==> config.mk <==
export PLATFORM = ihp-sg13g2
export DESIGN_NAME = pipe_sub
export DESIGN_NICKNAME = d
export VERILOG_FILES = /design/src/rtl/pipe_sub_pkg.sv /design/src/rtl/sub_slice.sv /design/src/rtl/pipe_sub.sv
export SDC_FILE = /design/constraint.sdc
export NUM_CORES = 1
export LEC_CHECK = 0
export ABC_AREA = 1
export ABC_CLOCK_PERIOD_IN_PS = 8650
export BUFFER_PORTS_ARGS = -buffer_cell sg13g2_buf_2
export CAP_MARGIN = 5
export CORE_MARGIN = 25
export CORE_UTILIZATION = 54
export CTS_BUF_LIST = sg13g2_buf_8
export DETAILED_ROUTE_END_ITERATION = 16
export MAX_ROUTING_LAYER = Metal4
export PLACE_DENSITY = 0.87
export SETUP_SLACK_MARGIN = 0.1
export SYNTH_ARGS = -nofsm -noshare
export SYNTH_HDL_FRONTEND = slang
export SYNTH_HIERARCHICAL = 1
export SYNTH_SLANG_ARGS = --single-unit
export TNS_END_PERCENT = 20
==> constraint.sdc <==
create_clock -name clk -period 8.65 [get_ports clk]
set_input_delay 0.865 -clock clk [delete_from_list [all_inputs] [get_ports clk]]
set_output_delay 0.865 -clock clk [all_outputs]
set_load 0.01 [all_outputs]
==> src/rtl/pipe_sub_pkg.sv <==
// Shared constants and mode encoding for the pipelined subtractor.
package pipe_sub_pkg;

   localparam int unsigned DEFAULT_WIDTH = 32;
   localparam int unsigned DEFAULT_CHUNK = 8;

   typedef enum logic {
      SAT_WRAP  = 1'b0,
      SAT_CLAMP = 1'b1
   } sat_mode_e;

endpackage

==> src/rtl/sub_slice.sv <==
// Combinational W-bit subtract-with-borrow slice: diff = a - b - bin.
module sub_slice #(
   parameter int unsigned W = 8
) (
   input  logic [W-1:0] a,
   input  logic [W-1:0] b,
   input  logic         bin,
   output logic [W-1:0] diff,
   output logic         bout
);

   logic [W:0] full;

   // The extra top bit of the widened difference is the borrow-out.
   assign full = {1'b0, a} - {1'b0, b} - {{W{1'b0}}, bin};
   assign diff = full[W-1:0];
   assign bout = full[W];

endmodule

==> src/rtl/pipe_sub.sv <==
// Pipelined subtractor: one CHUNK-bit borrow slice per stage, global stall on the output
// handshake, optional unsigned clamp-to-zero on underflow.
module pipe_sub
   import pipe_sub_pkg::*;
#(
   parameter int unsigned WIDTH = DEFAULT_WIDTH,
   parameter int unsigned CHUNK = DEFAULT_CHUNK
) (
   input  logic             clk,
   input  logic             rst,
   input  logic             in_valid,
   output logic             in_ready,
   input  logic [WIDTH-1:0] a,
   input  logic [WIDTH-1:0] b,
   input  logic             bin,
   input  logic             sat,
   output logic             out_valid,
   input  logic             out_ready,
   output logic [WIDTH-1:0] diff,
   output logic             bout,
   output logic             ovf,
   output logic             zero
);

   localparam int unsigned STAGES = WIDTH / CHUNK;

   if (WIDTH % CHUNK != 0) begin : g_width_check
      $error("pipe_sub: WIDTH must be an integer multiple of CHUNK");
   end

   logic en;

   assign en       = ~out_valid | out_ready;
   assign in_ready = en;

   // Inputs seen by stage k: index 0 comes from the ports, index k from stage k-1 registers.
   logic             st_v   [STAGES];
   logic [WIDTH-1:0] st_a   [STAGES];
   logic [WIDTH-1:0] st_b   [STAGES];
   logic [WIDTH-1:0] st_d   [STAGES];
   logic             st_br  [STAGES];
   logic             st_sat [STAGES];
   logic             st_nz  [STAGES];

   assign st_v[0]   = in_valid;
   assign st_a[0]   = a;
   assign st_b[0]   = b;
   assign st_d[0]   = '0;
   assign st_br[0]  = bin;
   assign st_sat[0] = sat;
   assign st_nz[0]  = 1'b0;

   for (genvar k = 0; k < STAGES; k++) begin : g_stage
      logic [CHUNK-1:0] c_diff;
      logic             c_bout;
      logic [WIDTH-1:0] d_next;
      logic             nz_next;

      sub_slice #(
         .W(CHUNK)
      ) u_slice (
         .a   (st_a[k][k*CHUNK +: CHUNK]),
         .b   (st_b[k][k*CHUNK +: CHUNK]),
         .bin (st_br[k]),
         .diff(c_diff),
         .bout(c_bout)
      );

      always_comb begin
         d_next = st_d[k];
         d_next[k*CHUNK +: CHUNK] = c_diff;
      end

      // Running "some chunk so far is nonzero" flag avoids a full-width compare at the end.
      assign nz_next = st_nz[k] | (|c_diff);

      if (k < STAGES - 1) begin : g_mid
         logic             v_q;
         logic [WIDTH-1:0] a_q;
         logic [WIDTH-1:0] b_q;
         logic [WIDTH-1:0] d_q;
         logic             br_q;
         logic             sat_q;
         logic             nz_q;

         always_ff @(posedge clk or posedge rst) begin
            if (rst) begin
               v_q   <= 1'b0;
               a_q   <= '0;
               b_q   <= '0;
               d_q   <= '0;
               br_q  <= 1'b0;
               sat_q <= 1'b0;
               nz_q  <= 1'b0;
            end else if (en) begin
               v_q   <= st_v[k];
               a_q   <= st_a[k];
               b_q   <= st_b[k];
               d_q   <= d_next;
               br_q  <= c_bout;
               sat_q <= st_sat[k];
               nz_q  <= nz_next;
            end
         end

         assign st_v[k+1]   = v_q;
         assign st_a[k+1]   = a_q;
         assign st_b[k+1]   = b_q;
         assign st_d[k+1]   = d_q;
         assign st_br[k+1]  = br_q;
         assign st_sat[k+1] = sat_q;
         assign st_nz[k+1]  = nz_q;
      end else begin : g_last
         logic             clamp;
         logic [WIDTH-1:0] diff_next;
         logic             ovf_next;
         logic             zero_next;

         always_comb begin
            clamp     = (st_sat[k] == logic'(SAT_CLAMP)) & c_bout;
            diff_next = clamp ? '0 : d_next;
            ovf_next  = (st_a[k][WIDTH-1] ^ st_b[k][WIDTH-1]) &
                        (st_a[k][WIDTH-1] ^ d_next[WIDTH-1]);
            zero_next = clamp | ~nz_next;
         end

         always_ff @(posedge clk or posedge rst) begin
            if (rst) begin
               out_valid <= 1'b0;
               diff      <= '0;
               bout      <= 1'b0;
               ovf       <= 1'b0;
               zero      <= 1'b0;
            end else if (en) begin
               out_valid <= st_v[k];
               diff      <= diff_next;
               bout      <= c_bout;
               ovf       <= ovf_next;
               zero      <= zero_next;
            end
         end
      end
   end

endmodule

# Word-level counts from Yosys, hierarchy flattened
# Cells that the tools add are included.
# op_classes
add_sub_neg	8
n_mux	1
bitwise	11
reduce_logical	4
# ops
cell	count
subtractor 8 x 8 -> 9 bit	4
subtractor 9 x 1 -> 9 bit	4
two-way mux 32 bit	1
OR reduction 8 bit	4
OR 1 bit	5
AND 1 bit	2
NOT 1 bit	2
XOR 1 bit	2
# totals
register_bits	288
inputBits	70
out_inout_bits	37
elab_cells	50

# Longest topological paths before layout
# Gate-level depths: netlist of the first run.
# depth
word_depth	6
depth_mapped	16

# Cells and area by module
# The synthesis of the first run kept the hierarchy.
# by_module_without_submodules
module	instances	cells_per_inst	area_each_um2
pipe_sub	1	644	14141.4
sub_slice	4	61	595.1

# Least setup slack after synthesis of the first run
# Ideal clock, no wire load.
# synth_path
path_kind	input to output
start	input port out_ready
end	output port in_ready
arrival_ns	1.225
t_required_ns	7.785
slack_ns	6.560
path_stages	4
path_cell_list	nand2b_1 -> buf_8 -> buf_8 -> buf_4
# synth_via
elab_chain_cells	1
# synth_lines
element	line_no	source
start, declared	pipe_sub.sv:18	input logic out_ready,
OR 1 bit	pipe_sub.sv:33	assign en = ~out_valid | out_ready;
end, declared	pipe_sub.sv:12	output logic in_ready,
# No other way between the ends.

# Final worst setup path of the first run
# layout_path
start	input port out_ready
end	register g_stage[0].g_mid.b_q[24]
# layout_via
elab_chain_cells	1
# layout_lines
element	line_no	source
OR 1 bit	pipe_sub.sv:33	
end signal, assigned	pipe_sub.sv:98	b_q <= st_b[k];
end, declared	pipe_sub.sv:80	logic [WIDTH-1:0] b_q;
# No other way between the ends.
# A chain may end at the register's enable or synchronous reset.

==> metrics, run 1 <==
total CTS buffers=49; Clock Skew=around 0.0056 ns; DRC=0; maxcap violations=0; CTS H-tree lvls=5; transition time at the pin with the least slew margin=0.2691 ns; synthesis warning total=7; syn_area_per_cell=~19 sq um; pins over their fanout limit=1; min Tclk post-route=between 2 and 2.5 ns; sequential-to-total area share from yosys stat=56.93%; postcts setup bufs=0; final hold vios=0; worst path arrival time=roughly 2.5 ns; Post-DP HPWL=~20 mm; Fillers=1,424; Slew Limit Fails=0; post-synth cell types=23; Nets=1,159; post-CTS resize count=0; maximum root-to-sink buffer count=3; syn nets=~960; vias per inst=~5.6; largest family of logic cells by synthesized area=simple AND/OR/NAND/NOR gates; Detailed Route Iter0 Violations=310; Root Driver=buf_8; Post-DRT Antenna Nets=0; final setup violation count=0; largest net degree at the start of global routing=17; Die Wd=between 200 and 250 um; number of buffers inserted by hold repair at cts=0; Initial Util=a little under three fifths; Worst Hold Class=reg -> reg; I/O pin cnt=~110; startpoint types=primary input; Rows=45; Port Buffers=between 100 and 150; Achievable Freq=~430 MHz; DRT Wirelength=roughly 26 mm; CP endpoint kind=register; Core ar.=approximately 30,000 sq um; synthesized area=approximately 17,000 sq um; maximum vdd drop=approximately 2.4 mV; worst skew pair latency=roughly 0.30 ns; area grow syn2layout=12.09%; number of global-route vias before repair=approximately 6.5k; first-pass GRT wire length=approximately 40 mm; #FFs+latches synth=approximately 190; XOR/XNOR share of the synthesized area=approximately 3.9%; period utilization=a little over a quarter; Power Total=~3.5 mW; Setup TNS=0 ns; # Taps=0; TritonCTS clock tree=built; diode count=0; CP required=between 8 and 9 ns; RSZ-0062 raised after global routing=false; WHS=0.2866 ns; status=complete, but fails checks; Via Count=approximately 6.1k; GP Congestion=0.6402; PwrDens=between 150 and 200 nW/um^2; overall global routing resource usage=a little under a tenth; multiplexer area fraction after synthesis=under 10%; Pre-antenna DRT Iters=4; crit path kind=in -> reg; DR WL/cell=~24 um; clk sinks=between 150 and 200; failing checks=fanout limit; GRT overflow=0; Slew HR=89.27%; crit path max fanout=8; compound-cell area share of the yosys netlist=8.313%; Simple-Gate Fraction of Synth Area=approximately 16%; Pleak=a little over 800 nW; Die Area=50,590 sq um; initial antenna violation count=0; fraction of final layout cells with drive strength greater than 1=approximately a fifth; Clock transition at path regs=around 0.030 ns; Post-Synthesis Cells=888; chip height=between 200 and 250 um
[final timing paths]
kind,slack (ns),to,from,cells after the start
min in group asynchronous,0.83,g_stage[0].g_mid.b_q[10]$_DFFE_PP0P_,rst,2
worst min register to register,0.29,diff[0]$_DFFE_PP0P_,g_stage[2].g_mid.d_q[0]$_DFFE_PP0P_,2
max in group asynchronous,6.32,diff[19]$_DFFE_PP0P_,rst,9
worst min-delay path,0.29,diff[0]$_DFFE_PP0P_,g_stage[2].g_mid.d_q[0]$_DFFE_PP0P_,2
worst max register to register,6.62,diff[21]$_DFFE_PP0P_,g_stage[2].g_mid.br_q$_DFFE_PP0P_,15
worst max-delay path,6.30,g_stage[0].g_mid.b_q[24]$_DFFE_PP0P_,out_ready,9
[sequential cells by signal (all words and copies together) (netlist names), 3 cells and up]
| signal | count |
|---|---|
| diff | 32 |
| g_stage.g_mid.a_q | 48 |
| g_stage.g_mid.b_q | 48 |
| g_stage.g_mid.br_q | 3 |
| g_stage.g_mid.d_q | 48 |
| g_stage.g_mid.nz_q | 3 |
| g_stage.g_mid.sat_q | 3 |
| g_stage.g_mid.v_q | 3 |
[worst max-delay path, cell delays in order]
cell	delay [ns]
buf_2	0.06
nand2b_1	0.16
buf_1	0.21
buf_1	0.22
buf_1	0.24
buf_1	0.20
buf_1	0.18
buf_1	0.20
mux2_1	0.19
[logic make-up after synthesis]
family,after synthesis
flops,192
compound gates,146
xor+xnor,44
mux,74
simple gates,304
buf+inv,128
[stage by stage]
stage / setup slack [ns] / util, % / cell area [sq um] / std cells
after floorplan: 4.320 / - / 16520 / 888
after global placement: 6.036 / 58.59 / 17360 / 1038
after detailed placement: 5.968 / 58.59 / 17360 / 1038
after CTS: 6.291 / 62.49 / 18520 / 1087
after global routing: 6.182 / 62.49 / 18520 / 1087
final: 6.304 / 62.49 / 18520 / 1087
[cell type report]
class	instances	area, sq um	area share [%]
inverters	94	511.7	2.763
clock buffers	49	1156	6.241
flip-flops and latches	192	9406	50.79
repair buffers	184	1528	8.249
multi-input cells	568	5919	31.96
[per-layer routing]
metal	GRT usage, %	vias up	wire length, um
Metal1	-	3411	-
Metal2	17.42	2663	14870
Metal3	10.31	50	10560
Metal4	0.1286	0	334
Metal5	-	-	0
[cell usage in the layout, fill, tap and decap left out, types with 40 or more instances in the layout]
| master | Yosys | final |
|---|---|---|
| buf_1 | 0 | 78 |
| buf_2 | 3 | 106 |
| buf_8 | 6 | 49 |
| dfrbpq_1 | 192 | 192 |
| inv_1 | 94 | 94 |
| mux2_1 | 74 | 74 |
| nand2_1 | 125 | 125 |
| nand2_2 | 45 | 45 |
| nor2_1 | 41 | 41 |
| o21ai_1 | 115 | 115 |
| xnor2_1 | 40 | 40 |
[report_power, final]
group	total, mW	switching (mW)	internal (mW)
sequential	1.83	0.132	1.70
combinational	1.00	0.553	0.447
clock	0.653	0.238	0.414
[cells in the mapped netlist]
master,count,share of area (%)
dfrbpq_1,192,57
nand2_1,125,5.5
o21ai_1,115,6.3
inv_1,94,3.1
mux2_1,74,8.1
nand2_2,45,3.0
nor2_1,41,1.8
xnor2_1,40,3.5
nor2b_1,26,1.4
nand3_1,24,1.3
a21oi_1,22,1.2
nand2b_1,22,1.2
buf_4,20,1.8
a21oi_2,9,0.79
buf_8,6,0.86
and2_1,5,0.27
buf_16,5,1.4
nor2b_2,5,0.38
nor2_2,4,0.26
or2_1,4,0.22
xor2_1,4,0.35
buf_2,3,0.16
nor3_1,3,0.16
No activity file was read; power rests on OpenSTA's default activity.
==> inputs of run 2 (changes only) <==
--- a/config.mk
+++ b/config.mk
@@ -6,7 +6,7 @@
 export NUM_CORES = 1
 export LEC_CHECK = 0
 export ABC_AREA = 1
-export ABC_CLOCK_PERIOD_IN_PS = 8650
+export ABC_CLOCK_PERIOD_IN_PS = 2350
 export BUFFER_PORTS_ARGS = -buffer_cell sg13g2_buf_2
 export CAP_MARGIN = 5
 export CORE_MARGIN = 25
==> constraint.sdc (replaced) <==
create_clock -name clk -period 2.35 [get_ports clk]
set_input_delay 0.235 -clock clk [delete_from_list [all_inputs] [get_ports clk]]
set_output_delay 0.235 -clock clk [all_outputs]
set_load 0.01 [all_outputs]
==> run 2 against run 1 <==
  * The flow still finishes with violations (fanout limit)
  * First-iteration DRC count fell by 24%
  * Global-route usage up 0.36 points
  * Clock power grew to 3.7 times the previous value
  * Critical path depth up 4
  * Count of clock-buffer cells in the layout stayed put
  * Clock skew is 0.0015 ns higher
  * Worst hold slack worse by 0.18 ns
  * Utilization grew 0.19 points
==> metrics, run 2 (synthesis gave the netlist of run 1 again) <==
crit path max fanout=8; DRT Wirelength=between 20 and 30 mm; vias per inst=5.633; Pre-antenna DRT Iters=4; overall global routing resource usage=roughly a tenth; Post-DRT Antenna Nets=0; diode count=0; Root Driver=buf_8; DR WL/cell=24.27 um; maxcap violations=0; Pleak=roughly 830 nW; Switch Pwr=between 3 and 4 mW; Die Wd=224.9 um; worst skew pair latency=around 0.3 ns; Internal=roughly 9.4 mW; I/O pin cnt=about 110; Clock transition at path regs=approximately 0.030 ns; Rows=45; Clock power frac=about a fifth; Seq. cell area=9406 sq um; highest-count cells in the layout ignoring fill and taps=dfrbpq_1, nand2_1, o21ai_1, buf_2, inv_1; worst path arrival time=about 2 ns; period utilization=between 70% and 80%; Combinational Power Share=between 20% and 30%; Post-DP HPWL=just over 20 mm; Slew Limit Fails=0; transition time at the pin with the least slew margin=about 0.26 ns; TritonCTS clock tree=built; global-route Metal2 utilization=a little under a fifth; sequential power share=a little over half; failing checks=fanout limit; number of buffers inserted by hold repair at cts=0; # Taps=0; GP Congestion=roughly 0.65; CP max-delay cell=a21oi_2; Worst Hold Class=in -> reg; Achievable Freq=~540 MHz; crit path kind=reg -> reg; final setup violation count=0; Via Count=slightly above 6k; Power Total=~13 mW; Sw Ratio=26.55%; maximum root-to-sink buffer count=3; total CTS buffers=between 40 and 50; most common cell after layout, fill and taps aside=dfrbpq_1; number of global-route vias before repair=around 6.5k; largest net degree at the start of global routing=17; Clock Skew=between 0.007 and 0.008 ns; DRC=0; CP dominant cell by count=nand2_2; startpoint types=register; postcts setup bufs=0; GRT overflow=0; CP top delay family=simple AND/OR/NAND/NOR gates; pins over their fanout limit=1; Setup TNS=0 ns; chip height=about 220 um; GR Util Metal3=between 10% and 20%; Metal3 routed WL=approximately 11 mm; clk sinks=around 190; Multi-input gate area=~5900 sq um; status=complete, but fails checks; PwrDens=just under 700 nW/um^2; worst path buffer plus inverter count=2; Core ar.=slightly below 30,000 sq um; CP endpoint kind=register; RSZ-0062 raised after global routing=false; CP peak stage delay=between 0.2 and 0.25 ns; Fillers=1,421; fraction of final layout cells with drive strength greater than 1=between 20 and 25%; Port Buffers=approximately 110; worst-path cell chain=xnor2_1 -> nand3_1 -> nor2b_2 -> nand3_1 -> nand2_2 -> nand2_2 -> o21ai_1 -> nand2_1 -> a21oi_2 -> buf_2 -> buf_2 -> nand2_2 -> o21ai_1; Initial Util=55.75%; Slew HR=between 80 and 90%; Metal2 WL=15.37 mm; CTS H-tree lvls=5; Nets=1,164; maximum vdd drop=13.94 mV; CP required=approximately 2.5 ns; final hold vios=0; Detailed Route Iter0 Violations=235; Metal4 GRT Util=less than 1%; post-CTS resize count=0; min Tclk post-route=between 1.5 and 2 ns; area grow syn2layout=12.43%; initial antenna violation count=0; biggest regs=g_stage.g_mid.a_q x48, g_stage.g_mid.b_q x48, g_stage.g_mid.d_q x48; busiest metal layer after global routing=Metal2; first-pass GRT wire length=42.30 mm; Die Area=50,590 sq um; Metal4 wire length=286 um
run 2: tightest hold or removal path, delay by kind of cell:
kind	cells	cell delay (ns)
and+or+nand+nor	1	0.03
buffers and inverters	1	0.06
AOI/OAI and AO/OA	1	0.04
run 2: power by group through the flow:
stage / logic [mW] / registers, mW / clock network [mW]
2_1_floorplan: 2.99 / 6.72 / 0
3_3_place_gp: 3.55 / 6.76 / 0
3_5_place_dp: 3.68 / 6.80 / 0
4_1_cts: 3.71 / 6.78 / 2.43
5_1_grt: 4.15 / 6.87 / 2.56
6_report: 3.69 / 6.77 / 2.40
run 2: path summary, 6_finish.rpt:
path | startpoint | end | slack, ns | depth (start not counted)
worst min-delay path | a[21] | g_stage[0].g_mid.a_q[21]$_DFFE_PP0P_ | 0.10 | 3
max in group asynchronous | rst | g_stage[2].g_mid.b_q[25]$_DFFE_PP0P_ | 1.44 | 5
worst max register to register | g_stage[2].g_mid.a_q[28]$_DFFE_PP0P_ | diff[8]$_DFFE_PP0P_ | 0.51 | 13
min in group asynchronous | rst | g_stage[1].g_mid.d_q[6]$_DFFE_PP0P_ | 0.37 | 3
worst max-delay path | g_stage[2].g_mid.a_q[28]$_DFFE_PP0P_ | diff[8]$_DFFE_PP0P_ | 0.51 | 13
worst min register to register | g_stage[0].g_mid.d_q[5]$_DFFE_PP0P_ | g_stage[1].g_mid.d_q[5]$_DFFE_PP0P_ | 0.29 | 2
run 2: routing by layer:
layer,share of wire [%],up-vias
Metal5,0,-
Metal4,1.1,0
Metal3,41,56
Metal2,58,2658
Metal1,-,3437
run 2: through the flow:
step	utilization (%)	cells	worst slack (ns)	instance area, sq um	hold slack (ns)
global placement	58.78	1043	0.6408	17420	0.2709
CTS	62.68	1092	0.5344	18580	0.08438
global route	62.68	1092	0.4184	18580	0.08406
floorplan	-	888	0.2524	16520	0.2669
finish	62.68	1092	0.5142	18580	0.1036
detailed placement	58.78	1043	0.5548	17420	0.2826
run 2: final cells by class:
class                           instances  area share, %
Clock buffer                           49          6.222
Inverter                               94          2.764
Multi-Input combinational cell        568          31.86
Sequential cell                       192          50.63
Timing Repair Buffer                  189          8.517
==> inputs of run 3 (changes only) <==
--- a/config.mk
+++ b/config.mk
@@ -6,7 +6,7 @@
 export NUM_CORES = 1
 export LEC_CHECK = 0
 export ABC_AREA = 1
-export ABC_CLOCK_PERIOD_IN_PS = 2350
+export ABC_CLOCK_PERIOD_IN_PS = 1800
 export BUFFER_PORTS_ARGS = -buffer_cell sg13g2_buf_2
 export CAP_MARGIN = 5
 export CORE_MARGIN = 25
==> constraint.sdc (replaced) <==
create_clock -name clk -period 1.8 [get_ports clk]
set_input_delay 0.18 -clock clk [delete_from_list [all_inputs] [get_ports clk]]
set_output_delay 0.18 -clock clk [all_outputs]
set_load 0.01 [all_outputs]
==> run 3 against run 2 <==
  * The run still ends with fanout limit unresolved
  * Via count is 4.5% higher
  * Count of clock-buffer cells in the layout stayed put
  * Total power is 32% higher
  * Combinational power is 36% higher
  * Die area stayed put
==> metrics, run 3 (synthesis gave the netlist of run 1 again) <==
Post-DRT Antenna Nets=0; Pleak=~820 nW; CTS H-tree lvls=5; vias per inst=about 5.9; clk sinks=~190; worst skew pair latency=just over 0.3 ns; status=complete, but fails checks; Root Driver=buf_8; Multi-input gate area=a little under 6000 sq um; Worst Hold Class=in -> reg; total CTS buffers=between 40 and 50; Die Area=50,590 sq um; Rows=between 40 and 50; Fillers=about 1.4k; Achievable Freq=roughly 620 MHz; Sw Ratio=26.82%; period utilization=89.76%; Via Count=around 6.4k; Post-DP HPWL=about 21 mm; Seq. cell area=roughly 9400 sq um; number of global-route vias before repair=~6.6k; final setup violation count=0; area grow syn2layout=13.00%; diode count=0; Setup TNS=0 ns; DRC=0; Clock Skew=0.009217 ns; Slew Limit Fails=0; DR WL/cell=around 25 um; crit path kind=reg -> reg; # Taps=0; Pre-antenna DRT Iters=4; Combinational Power Share=29.5%; first-pass GRT wire length=42.65 mm; pins over their fanout limit=1; Clock transition at path regs=around 0.030 ns; Port Buffers=between 100 and 150; crit path max fanout=7; RSZ-0062 raised after global routing=true; TritonCTS clock tree=built; Post-Layout Cell Count=between 1k and 1.5k; hold path start=b[31]; maxcap violations=0; final hold vios=0; startpoint types=register; most common cell after layout, fill and taps aside=dfrbpq_1; Nets=between 1k and 1.5k; I/O pin cnt=~110; GRT overflow=0; sequential power share=approximately 52%; Internal=around 12 mW; Detailed Route Iter0 Violations=~360; Clock power frac=18.6%; initial antenna violation count=0; CP required=between 1.5 and 2 ns; Setup crit start=g_stage[2].g_mid.b_q[24]$_DFFE_PP0P_; GP Congestion=about 0.65; DRT Wirelength=27.30 mm; Core ar.=between 20,000 and 30,000 sq um; chip height=roughly 220 um; Initial Util=55.75%; Power Total=approximately 17 mW; Slew HR=a little over four fifths; min Tclk post-route=about 1.6 ns; post-placement cell count=roughly 1.0k; maximum vdd drop=16.08 mV; Switch Pwr=4.555 mW; PwrDens=909.9 nW/um^2; transition time at the pin with the least slew margin=0.3849 ns; reg2reg start=g_stage[2].g_mid.b_q[24]$_DFFE_PP0P_; fraction of final layout cells with drive strength greater than 1=21.13%; largest net degree at the start of global routing=17; highest-count cells in the layout ignoring fill and taps=dfrbpq_1, nand2_1, o21ai_1, buf_2, inv_1; worst path arrival time=1.78 ns; failing checks=fanout limit; Die Wd=224.9 um; CP endpoint kind=register; maximum root-to-sink buffer count=3; overall global routing resource usage=approximately 9.9%; biggest regs=g_stage.g_mid.a_q x48, g_stage.g_mid.b_q x48, g_stage.g_mid.d_q x48
## run 3: changes by cell type in the layout (fill, tap and decap cells not counted), moves of 2 or more
cell / previous run / this run
buf_4: 1 / 4
nand2_1: 125 / 123
buf_1: 76 / 79
nand2_2: 45 / 47
## run 3: cell type report
cell class	count	area share (%)
multi-input cells	568	31.76
inverters	94	2.770
clock buffers	49	6.190
flip-flops and latches	192	50.38
repair buffers	195	8.902
## run 3: final timing paths
path / slack, ns / cells after the start / end
setup / recovery: 0.18 / 15 / diff[16]$_DFFE_PP0P_
hold / removal: 0.05 / 3 / g_stage[0].g_mid.b_q[31]$_DFFE_PP0P_
setup reg to reg: 0.18 / 15 / diff[16]$_DFFE_PP0P_
hold reg to reg: 0.28 / 2 / diff[10]$_DFFE_PP0P_
max in group asynchronous: 1.06 / 5 / g_stage[0].g_mid.a_q[14]$_DFFE_PP0P_
min in group asynchronous: 0.30 / 3 / g_stage[0].g_mid.d_q[3]$_DFFE_PP0P_
## run 3: power groups by stage
stage | clock [mW] | combinational [mW] | sequential [mW]
floorplan | 0 | 3.90 | 8.76
global placement | 0 | 4.68 | 8.82
detailed placement | 0 | 4.87 | 8.88
CTS | 3.20 | 4.93 | 8.84
global route | 3.37 | 5.56 | 8.96
finish | 3.16 | 5.01 | 8.82
## run 3: routing by layer
layer / GRT usage (%) / up-vias / wire [um]
Metal5: - / - / 0
Metal4: 0.1544 / 0 / 799
Metal3: 10.49 / 119 / 11090
Metal2: 18.93 / 2879 / 15410
Metal1: - / 3431 / -
## run 3: timing repair
| action | in CTS | in global routing |
|---|---|---|
| hold buffers | 0 | 0 |
| hold endpoints to repair | 0 | 0 |
| setup buffers | 0 | 3 |
| endpoints found under the setup margin | 0 | 30 |
| resized for setup | 0 | 8 |
## run 3: through the flow
stage	hold slack [ns]	setup WS, ns	cell area, sq um	utilization (%)
2_1_floorplan	0.2669	0.4364	16530	-
4_1_cts	0.02808	0.1422	18620	62.83
6_report	0.04508	0.1842	18670	62.99
3_3_place_gp	0.2748	0.2556	17470	58.93
5_1_grt	0.02058	0.03554	18670	62.99
3_5_place_dp	0.2791	0.1603	17470	58.93
## run 3: worst max-delay path, stage by stage (launching register included)
cell and delay, ns:
dfrbpq_1 0.19, nand2_1 0.07, a21oi_2 0.08, nor2_2 0.08, a21oi_2 0.06, nand2_2 0.04
nand3_1 0.10, nand2_2 0.06, nand2_2 0.07, o21ai_1 0.19, nand2_2 0.10, a21oi_2 0.10
buf_8 0.11, buf_1 0.11, nand2_2 0.06, o21ai_1 0.05
